**src/rtl/element_delay_tracker.sv**
```systemverilog
// Tracks per-side integer sample delays by walking d until the squared-residual falls within +/-d,
// then hands one (pos, neg) delay pair per element to the delay-line stage over a valid/ack handshake.
module element_delay_tracker #(
    parameter int DW_INPUT    = 8,
    parameter int DW_INTEGER  = 18,
    parameter int DW_FRACTION = 6,
    parameter int DW_DELAY    = 14,
    parameter int MAX_STEPS   = 64
) (
    input  logic                                   clk,
    input  logic                                   rst,
    input  logic                                   initiate,
    input  logic [DW_INPUT+3:0]                    r_0,
    input  logic signed [DW_INTEGER+DW_FRACTION:0] term_pos_n,
    input  logic signed [DW_INTEGER+DW_FRACTION:0] term_neg_n,
    input  logic                                   term_ready,
    input  logic                                   term_last,
    output logic                                   term_ack,
    output logic [DW_DELAY-1:0]                    delay_pos,
    output logic [DW_DELAY-1:0]                    delay_neg,
    output logic [5:0]                             element_idx,
    output logic                                   delay_valid,
    input  logic                                   delay_ack,
    output logic                                   done,
    output logic                                   overflow
);

    localparam int EW = DW_INTEGER + DW_FRACTION + 3;
    localparam int SW = $clog2(MAX_STEPS + 1);
    localparam logic [DW_DELAY-1:0] D_ONE = 1;

    typedef enum logic [2:0] {
        S_IDLE,
        S_LOAD,
        S_OUT,
        S_WAIT_TERM,
        S_ADJUST
    } state_t;

    typedef struct packed {
        logic signed [EW-1:0] e;
        logic [DW_DELAY-1:0]  d;
        logic                 settled;
        logic                 blocked;
    } side_t;

    state_t               state;
    logic [DW_INPUT+3:0]  r0_q;
    logic signed [EW-1:0] e_pos, e_neg;
    logic [DW_DELAY-1:0]  d_pos, d_neg;
    logic [5:0]           idx;
    logic                 last_r;
    logic [SW-1:0]        step_cnt;
    side_t                adj_pos, adj_neg;

    // One +/-1 move of d; the residual tracks target - d^2, so moving d by one
    // subtracts or adds the difference of consecutive squares (2d+1 or 2d-1).
    function automatic side_t adjust_side(input logic signed [EW-1:0] e,
                                          input logic [DW_DELAY-1:0]  d);
        side_t                r;
        logic signed [EW-1:0] d_scaled;
        logic signed [EW-1:0] step_up;
        logic signed [EW-1:0] step_dn;
        d_scaled  = EW'({d, {DW_FRACTION{1'b0}}});
        step_up   = EW'({d, 1'b1, {DW_FRACTION{1'b0}}});
        step_dn   = EW'({d - D_ONE, 1'b1, {DW_FRACTION{1'b0}}});
        r.e       = e;
        r.d       = d;
        r.settled = 1'b1;
        r.blocked = 1'b0;
        if (e > d_scaled) begin
            if (&d) begin
                r.blocked = 1'b1;
            end else begin
                r.e       = e - step_up;
                r.d       = d + D_ONE;
                r.settled = 1'b0;
            end
        end else if (e < -d_scaled) begin
            if (d == '0) begin
                r.blocked = 1'b1;
            end else begin
                r.e       = e + step_dn;
                r.d       = d - D_ONE;
                r.settled = 1'b0;
            end
        end
        return r;
    endfunction

    always_comb begin
        adj_pos = adjust_side(e_pos, d_pos);
        adj_neg = adjust_side(e_neg, d_neg);
    end

    // Pulses (term_ack, done) default low every cycle; outputs are only loaded on entry to OUT.
    always_ff @(posedge clk) begin
        if (rst) begin
            state       <= S_IDLE;
            r0_q        <= '0;
            e_pos       <= '0;
            e_neg       <= '0;
            d_pos       <= '0;
            d_neg       <= '0;
            idx         <= '0;
            last_r      <= 1'b0;
            step_cnt    <= '0;
            term_ack    <= 1'b0;
            delay_pos   <= '0;
            delay_neg   <= '0;
            element_idx <= '0;
            delay_valid <= 1'b0;
            done        <= 1'b0;
            overflow    <= 1'b0;
        end else begin
            term_ack <= 1'b0;
            done     <= 1'b0;
            case (state)
                S_IDLE: begin
                    if (initiate) begin
                        r0_q     <= r_0;
                        overflow <= 1'b0;
                        state    <= S_LOAD;
                    end
                end
                S_LOAD: begin
                    d_pos       <= DW_DELAY'(r0_q);
                    d_neg       <= DW_DELAY'(r0_q);
                    e_pos       <= '0;
                    e_neg       <= '0;
                    idx         <= '0;
                    last_r      <= 1'b0;
                    delay_pos   <= DW_DELAY'(r0_q);
                    delay_neg   <= DW_DELAY'(r0_q);
                    element_idx <= '0;
                    delay_valid <= 1'b1;
                    state       <= S_OUT;
                end
                S_OUT: begin
                    if (delay_ack) begin
                        delay_valid <= 1'b0;
                        if (last_r) begin
                            done  <= 1'b1;
                            state <= S_IDLE;
                        end else begin
                            state <= S_WAIT_TERM;
                        end
                    end
                end
                S_WAIT_TERM: begin
                    if (term_ready) begin
                        e_pos    <= e_pos + EW'(term_pos_n);
                        e_neg    <= e_neg + EW'(term_neg_n);
                        last_r   <= term_last;
                        idx      <= idx + 6'd1;
                        term_ack <= 1'b1;
                        step_cnt <= '0;
                        state    <= S_ADJUST;
                    end
                end
                S_ADJUST: begin
                    if (adj_pos.blocked || adj_neg.blocked) begin
                        overflow <= 1'b1;
                    end
                    if (adj_pos.settled && adj_neg.settled) begin
                        delay_pos   <= d_pos;
                        delay_neg   <= d_neg;
                        element_idx <= idx;
                        delay_valid <= 1'b1;
                        state       <= S_OUT;
                    end else begin
                        e_pos    <= adj_pos.e;
                        e_neg    <= adj_neg.e;
                        d_pos    <= adj_pos.d;
                        d_neg    <= adj_neg.d;
                        step_cnt <= step_cnt + SW'(1);
                        // Step budget exhausted: publish wherever d has got to and flag it.
                        if (step_cnt == SW'(MAX_STEPS - 1)) begin
                            overflow    <= 1'b1;
                            delay_pos   <= adj_pos.d;
                            delay_neg   <= adj_neg.d;
                            element_idx <= idx;
                            delay_valid <= 1'b1;
                            state       <= S_OUT;
                        end
                    end
                end
                default: state <= S_IDLE;
            endcase
        end
    end

endmodule

```
**config.mk**
```make
export PLATFORM = asap7
export DESIGN_NAME = element_delay_tracker
export DESIGN_NICKNAME = d
export VERILOG_FILES = /design/src/rtl/element_delay_tracker.sv
export SDC_FILE = /design/constraint.sdc
export NUM_CORES = 1
export LEC_CHECK = 0
export ABC_AREA = 1
export BUFFER_PORTS_ARGS = -buffer_cell BUFx2_ASAP7_75t_R
export CAP_MARGIN = 20
export CORE_MARGIN = 1
export CORE_UTILIZATION = 69
export CORNER = BC
export CTS_BUF_LIST = BUFx4_ASAP7_75t_R BUFx8_ASAP7_75t_R
export CTS_CLUSTER_SIZE = 10
export DETAILED_ROUTE_END_ITERATION = 12
export HOLD_SLACK_MARGIN = 15.0
export PLACE_DENSITY = 0.9
export SYNTH_ARGS = -nofsm -noshare
export SYNTH_HDL_FRONTEND = slang
export SYNTH_SLANG_ARGS = --single-unit
```
**constraint.sdc**
```tcl
# times in ps, capacitances in fF
create_clock -name clk -period 650 [get_ports clk]
set_input_delay 65 -clock clk [delete_from_list [all_inputs] [get_ports clk]]
set_output_delay 65 -clock clk [all_outputs]
set_load 1 [all_outputs]
```
==> reports/qor.yml, run 1 <==
fin_crit_sh: 0.833
max_slew_margin: 0.293
worstSetupPathType: "reg2reg"
clock-skew-final_ps: 7.10
synth_area_leader_cell: "DFFHQNx1"
die-area_um2: 498
post_drt_wl_per_cell_um: 2.20
maxCapViolations: 0
grt_pass1_vias: 20500
cp_data_arrival_time_ps: 598
gp_congestion: 0.612
via_per_inst: 7.79
chipHeight_um: 22.3
path_max_fanout: 21
cts_htree_levels: 4
cp_cell_sequence: "INVx1, NOR2x1, OR4x1, NOR2x1, AND3x1, AND3x1, OAI21x1, NOR2x1, BUFx3, AOI21x1, AOI21x1, OAI21x1, NAND2x1, AOI21x1"
final_cells: 2871
grt_max_degree: 63
critPathLaunchType: "register"
reg2regPathDepth: 14
root_buffer: "BUFx4"
synth_top_area_share: 0.152
status: "finished clean"
cpLargestDelayFamily: "compound AO/OA/AOI/OAI gates"
synthArstFlopShare: 0
overflow: 0
yosys_warnings: 1
multi_input_area_um2: 216
die_x_um: 22.3
dr_wl_m4_um: 817
cts_tree: "built"
fp-row-count: 74
fmax_ghz: 1.85
synth.avg_cell_area_um2: 0.106
hold_depth: 2
setup_viol: 0
synth_ff_type: "DFFHQNx1"
cts_buffer_depth: 2
cts_hold_buffers: 2
dpl.hpwl_um: 5110
routed_wl_um: 6330
synth_cell_types: 37
cp.depth: 14
mappedNetlistNets: 2760
hold_path_class: "in2reg"
syn_area_um2: 285
seq_area_frac_synth: 0.152
fin_crit_ps: 542
cts.sinks: 149
ctsResizeCount: 0
hold_viol: 0
cts.clk_slew.worst_paths_ps: 16
drive_above_1_share: 0.232
final.fill_count: 1883
grt_pass1_wl_um: 10100
start_util: 0.705
drcViolationCount: 0
area_delta_synth_final_pct: 3.72
vias: 22400
drt_iter0_markers: 322
critical_path.slowest_cell: "DFFHQNx1"
port_buffers: 105
coreArea_um2: 405
postRouteAntennaNets: 0
maxSlewViolCount: 0
layout.nets: 2786
first_pass_iters: 4
rsz0062_at_grt: "no"
critPathCaptureType: "register"
cts_setup_buffers: 0
wl_m2_um: 2150
crit_buf_inv: 2
regArea_um2: 43.4
track_usage: 0.152
synthTopCellsByArea: "DFFHQNx1 (15%), NOR2x1 (12%), OAI21x1 (11%)"
netlist_instances: 2684
tns_ps: 0
synth_seq_cells: 149
clock_latency_ps: 64
worst_pin_slew_ps: 226
required_ps: 706
dpl.cell_count: 2836
dr_wl_m3_um: 3220
slowest_delay_ps: 66
design.portCount: 106
antennaDiodeCount: 0
cts_made_buffers: 17
kinds of logic (layout without fill, tap and decap cells):
kind of cell | count (synthesis) | after routing | share of synthesized area
AOI/OAI and AO/OA | 774 | 774 | 0.301
xor gates and xnor gates | 180 | 180 | 0.101
adders and majority gates | 39 | 39 | 0.0200
buffers and inverters | 501 | 540 | 0.0909
DFF | 149 | 149 | 0.152
and+or+nand+nor | 1041 | 1041 | 0.335
synth_stat cells, types with 14 or more instances:
cell type    n
OAI21x1    266
XNOR2x2     70
NAND2x1    343
XOR2x2     110
MAJx2       31
BUFx3       15
NOR2x1     384
OR2x2       14
OA21x2      56
OA211x2     17
AND2x2     150
AND3x1      62
DFFHQNx1   149
AOI21x1    222
INVx1      374
AO32x1      15
BUFx2      108
NAND3x1     26
AO21x1     164
NOR3x1      15
area by class of cell:
class / instances / area share
inverters: 376 / 0.0558
well taps: 148 / 0.0146
flip-flops and latches: 149 / 0.147
clock buffers: 19 / 0.0107
clock inverters: 13 / 0.00759
multi-input cells: 2034 / 0.730
repair buffers: 132 / 0.0348
through the flow:
stage,hold WS (ps),worst slack [ps],util,cell area (um^2)
global placement,36.2,137,0.716,290
CTS,15.5,124,0.730,295
finish,19.0,108,0.731,296
floorplan,35.2,242,-,285
detailed placement,36.8,122,0.716,290
global route,16.9,98.0,0.731,296
flip-flops by register name, indices dropped and copies added (netlist names):
name / cells
idx: 6
d_pos: 14
r0_q: 12
delay_valid: 1
e_pos: 27
done: 1
last_r: 1
overflow: 1
d_neg: 14
delay_pos: 14
delay_neg: 14
state: 3
e_neg: 27
term_ack: 1
element_idx: 6
step_cnt: 7
worst paths after layout:
path / start / end / slack, ps
worst max-delay path: d_pos[10] / e_neg[25] / 108
worst min register to register: step_cnt[5] / step_cnt[5] / 37
worst max register to register: d_pos[10] / e_neg[25] / 108
worst min-delay path: rst / element_idx[0] / 19
routing by layer:
| metal | track usage | part of all wire |
|---|---|---|
| M3 | 0.324 | 0.51 |
| M5 | 0.0261 | 0.021 |
| M2 | 0.348 | 0.34 |
| M7 | 0.000448 | 0.00047 |
| M4 | 0.0332 | 0.13 |
| M6 | 0.000124 | 0.00016 |
cells in the final DEF (no fill, tap or decap), types with 14 or more instances in the layout:
master	netlist	layout
AND2x2	150	150
AND3x1	62	62
AO21x1	164	164
AO32x1	15	15
AOI21x1	222	222
BUFx2	108	107
BUFx3	15	23
BUFx8	0	17
DFFHQNx1	149	149
INVx1	374	372
MAJx2	31	31
NAND2x1	343	343
NAND3x1	26	26
NOR2x1	384	384
NOR3x1	15	15
OA211x2	17	17
OA21x2	56	56
OAI21x1	266	266
OR2x2	14	14
XNOR2x2	70	70
XOR2x2	110	110
Power of run 1 is not shown: default switching activity piles up to over one toggle a cycle in this logic, so the estimate is an artifact.
==> run 2, diff against run 1 <==
- CORE_UTILIZATION: 69 -> 64
- PLACE_DENSITY: 0.9 -> 0.85
- clock period: 650 -> 566 ps (I/O delays scaled with it)
==> reports/qor.yml, run 2 (synthesized netlist as in run 1, its figures left out) <==
cts_made_buffers: 17  # unchanged
cts.clk_slew.worst_paths_ps: 15  # about the same
cp_cell_sequence: "NAND2x1, NOR2x2, NAND2x1, NOR2x1, NAND2x2, XOR2x2, NOR2x1, NAND2x1, NAND2x1, AOI21x1, OAI21x1, NAND2x1, INVx1, AOI21x1, NOR2x2, BUFx3, AO21x1, NOR2x1"
overflow: 0  # unchanged
path_max_fanout: 22  # +4.8%
critical_path.slowest_cell: "DFFHQNx1"
fin_crit_ps: 518  # -23.1 ps
fp-row-count: 77  # +4.1%
rsz0062_at_grt: "no"
maxSlewViolCount: 0  # unchanged
cp_data_arrival_time_ps: 571  # -27 ps
final.fill_count: 2275  # +21%
tns_ps: 0  # unchanged
ctsResizeCount: 0  # unchanged
cpLargestDelayFamily: "simple AND/OR/NAND/NOR gates"
chipHeight_um: 23.1  # +3.5%
critPathCaptureType: "register"
max_slew_margin: 0.264  # -0.0287
worstSetupPathType: "reg2reg"
design.portCount: 106  # unchanged
crit_buf_inv: 2  # unchanged
required_ps: 619  # -88 ps
area_delta_synth_final_pct: 4.43
coreArea_um2: 438  # +8.2%
slowest_delay_ps: 68  # +2 ps
routed_wl_um: 6340  # +0.19%
grt_pass1_vias: 20800  # +1.3%
die_x_um: 23.1  # +3.5%
worst_pin_slew_ps: 236  # +9.20 ps
root_buffer: "BUFx4"
track_usage: 0.144  # -0.00775
cts_buffer_depth: 2  # unchanged
fmax_ghz: 1.93  # +4.5%
wl_m2_um: 2210  # +2.7%
dr_wl_m3_um: 3290  # +2.2%
cts_setup_buffers: 0  # unchanged
hold_viol: 0  # unchanged
fin_util: 0.680  # -0.0509
status: "finished clean"
final_common_cell: "NOR2x1"
dr_wl_m4_um: 696  # -15%
grt_pass1_wl_um: 10100  # +0.64%
drcViolationCount: 0  # unchanged
first_pass_iters: 5  # +1
cts_htree_levels: 4  # unchanged
start_util: 0.651  # -0.0535
postRouteAntennaNets: 0  # unchanged
gp_congestion: 0.617  # +0.78%
hold_path_class: "in2reg"
die-area_um2: 534  # +7.1%
post_drt_wl_per_cell_um: 2.19  # -0.74%
clock_latency_ps: 65  # about the same
cts_tree: "built"
fin_crit_sh: 0.916  # +0.0828
drive_above_1_share: 0.238  # +0.00588
clock-skew-final_ps: 7.71  # +0.610 ps
port_buffers: 105  # unchanged
layout_common_cells: "NOR2x1 (384), INVx1 (372), NAND2x1 (343), OAI21x1 (266), AOI21x1 (222)"
setup_viol: 0  # unchanged
cts.sinks: 149  # unchanged
reg.largest.list: "e_neg x27, e_pos x27"
crit_top_cell: "NAND2x1"
critPathLaunchType: "register"
grt_max_degree: 50  # -21%
dpl.hpwl_um: 5170  # +1.2%
via_per_inst: 7.71  # -1.0%
antennaDiodeCount: 0  # unchanged
maxCapViolations: 0  # unchanged
drt_iter0_markers: 335  # +4.0%
layout.nets: 2807  # +0.75%
vias: 22300  # -0.10%
## run 2: cell types whose count changed in the layout (fill, tap and decap cells not counted)
cell / previous run / this run
BUFx4: 2 / 3
BUFx6f: 1 / 2
BUFx3: 23 / 29
BUFx16f: 1 / 0
CKINVDCx10: 0 / 1
INVx5: 0 / 1
INVx4: 1 / 0
INVx8: 1 / 0
INVx3: 2 / 1
BUFx12: 0 / 1
BUFx2: 107 / 121
## run 2: cell type report
class	count	area (um^2)	area share
Tap cell	154	4.49	0.0151
Inverter	376	16.5	0.0554
Multi-Input combinational cell	2034	216	0.725
Timing Repair Buffer	153	11.9	0.0399
Sequential cell	149	43.4	0.146
Clock buffer	20	3.28	0.0110
Clock inverter	12	2.39	0.00803
## run 2: worst paths after layout
kind	start	end	slack, ps	cells past startpoint
worst max-delay path	d_neg[3]	d_neg[2]	48	18
worst min-delay path	delay_ack	done	19	3
worst max register to register	d_neg[3]	d_neg[2]	48	18
worst min register to register	step_cnt[5]	step_cnt[5]	37	1
## run 2: worst reg2reg max path, stage by stage, from the launching register on
cell and delay [ps]:
DFFHQNx1 68, NAND2x1 29, NOR2x2 22, NAND2x1 21, NOR2x1 22, NAND2x2 26
XOR2x2 33, NOR2x1 13, NAND2x1 14, NAND2x1 9, AOI21x1 11, OAI21x1 31
NAND2x1 30, INVx1 16, AOI21x1 39, NOR2x2 42, BUFx3 44, AO21x1 32
NOR2x1 8
## run 2: what timing repair did
item | in CTS | in global routing
endpoints found under the setup margin | 0 | 0
endpoints found under the hold margin | 15 | 0
hold buffers | 16 | 0
## run 2: routing by layer
| layer | track usage | part of all wire | up-vias |
|---|---|---|---|
| M5 | 0.0253 | 0.022 | 0 |
| M3 | 0.314 | 0.52 | 1377 |
| M4 | 0.0266 | 0.11 | 135 |
| M7 | 0 | 0 | - |
| M2 | 0.327 | 0.35 | 12100 |
| M6 | 0 | 0 | 0 |
| M1 | - | - | 8692 |
## run 2: per-stage QoR
step                instances  hold WS, ps  worst slack (ps)  area (um^2)
global placement         2849         36.2              69.1          291
detailed placement       2850         36.5              61.3          291
finish                   2898         19.3              47.5          298
CTS                      2898         15.6              57.2          298
floorplan                2684         35.2               158          285
global route             2898         16.7              30.5          298
Power of run 2 is left out for the same reason.
==> run 3, diff against run 2 <==
- REMOVE_ABC_BUFFERS: unset -> 1
==> reports/qor.yml, run 3 (synthesized netlist as in run 1, its figures left out) <==
status: "finished clean"
cp_data_arrival_time_ps: 578  # +7 ps
overflow: 0  # unchanged
gp_congestion: 0.616  # -0.28%
maxSlewViolCount: 0  # unchanged
layout.nets: 2804  # -0.11%
postRouteAntennaNets: 0  # unchanged
required_ps: 619  # about the same
critPathCaptureType: "register"
track_usage: 0.145  # +0.000575
rsz0062_at_grt: "no"
cts_htree_levels: 4  # unchanged
hold_viol: 0  # unchanged
critPathLaunchType: "register"
post_drt_wl_per_cell_um: 2.22  # +1.3%
vias: 22200  # -0.51%
design.portCount: 106  # unchanged
port_buffers: 105  # unchanged
setup_viol: 0  # unchanged
max_slew_margin: 0.322  # +0.0582
cts_tree: "built"
root_buffer: "BUFx4"
coreArea_um2: 438  # unchanged
dpl.hpwl_um: 5140  # -0.67%
drcViolationCount: 0  # unchanged
final_cells: 2895  # -0.10%
cts_made_buffers: 17  # unchanged
cts_buffer_depth: 2  # unchanged
die_x_um: 23.1  # unchanged
fin_crit_sh: 0.928  # +0.0115
path_max_fanout: 34  # +55%
drive_above_1_share: 0.237  # -0.000834
die-area_um2: 534  # unchanged
worstSetupPathType: "reg2reg"
fmax_ghz: 1.90  # -1.2%
drt_iter0_markers: 402  # +20%
dpl.cell_count: 2846  # -0.14%
maxCapViolations: 0  # unchanged
cts.clk_slew.worst_paths_ps: 15  # about the same
routed_wl_um: 6420  # +1.2%
antennaDiodeCount: 0  # unchanged
cts.sinks: 149  # unchanged
reg.largest.list: "e_neg x27, e_pos x27"
layout_common_cells: "NOR2x1 (384), INVx1 (372), NAND2x1 (343), OAI21x1 (266), AOI21x1 (222)"
ctsResizeCount: 0  # unchanged
dr_wl_m4_um: 756  # +8.6%
hold_path_class: "in2reg"
fp-row-count: 77  # unchanged
final_common_cell: "NOR2x1"
clock_latency_ps: 67  # +2 ps
grt_max_degree: 52  # +4.0%
chipHeight_um: 23.1  # unchanged
dr_wl_m3_um: 3250  # -1.1%
grt_pass1_wl_um: 10100  # +0.23%
grt_pass1_vias: 20500  # -1.2%
area_delta_synth_final_pct: 4.23
start_util: 0.651  # unchanged
worst_pin_slew_ps: 217  # -18.6 ps
fin_crit_ps: 525  # +6.53 ps
via_per_inst: 7.68  # -0.41%
first_pass_iters: 4  # -1
wl_m2_um: 2290  # +3.4%
clock-skew-final_ps: 9.05  # +1.35 ps
run 3: cell count changes in the layout (fill, tap and decap cells not counted), sizes merged:
cell,previous run,this run
BUF,173,167
CKINVDC,5,4
INV,383,387
run 3: critical path, cell delays in order, from the launching register on:
cell and delay, ps:
DFFHQNx1 65, NAND2x2 37, NOR2x2 30, NAND2x2 35
NOR2x2 19, NAND2x2 25, NAND2x2 18, AND2x2 24
INVx1 10, OA21x2 17, OAI21x1 11, OAI21x1 16
AOI21x1 18, AOI21x1 42, NOR2x2 51, BUFx6f 35
AO21x1 27, NOR2x1 8
run 3: worst paths after layout:
path	depth (start not counted)	slack, ps	startpoint	to
worst max-delay path	17	41	d_pos[1]	d_pos[11]
worst min-delay path	3	24	r_0[10]	r0_q[10]
worst max register to register	17	41	d_pos[1]	d_pos[11]
worst min register to register	1	37	delay_neg[1]	delay_neg[1]
run 3: cell type report:
class | instances | area [um^2]
Clock buffer | 17 | 2.90
Clock inverter | 15 | 2.51
Fill cell | 2259 | 141
Inverter | 376 | 16.5
Multi-Input combinational cell | 2034 | 216
Sequential cell | 149 | 43.4
Tap cell | 154 | 4.49
Timing Repair Buffer | 150 | 11.6
run 3: metal layers:
metal / global-route usage / part of all wire / vias to the layer above
M1: - / - / 8686
M2: 0.338 / 0.36 / 12000
M3: 0.309 / 0.51 / 1441
M4: 0.0273 / 0.12 / 126
M5: 0.0224 / 0.018 / 2
M6: 0 / 0.00062 / 0
M7: 0 / 0 / -
run 3: stage by stage:
stage,hold slack (ps),instance area (um^2),setup WS (ps),utilization,setup TNS (ps)
2_1_floorplan,35.2,276,-55.9,-,-3392
3_3_place_gp,36.4,290,73.2,0.663,0
3_5_place_dp,36.6,290,59.8,0.663,0
4_1_cts,15.3,297,59.9,0.678,0
5_1_grt,20.7,297,32.2,0.679,0
6_report,23.8,297,41.0,0.679,0
run 3: timing repair:
action / 4_1_cts / 5_1_grt
endpoints found under the hold margin: 13 / 4
setup buffers: 0 / 0
hold buffers: 13 / 4
Power of run 3 is left out for the same reason.
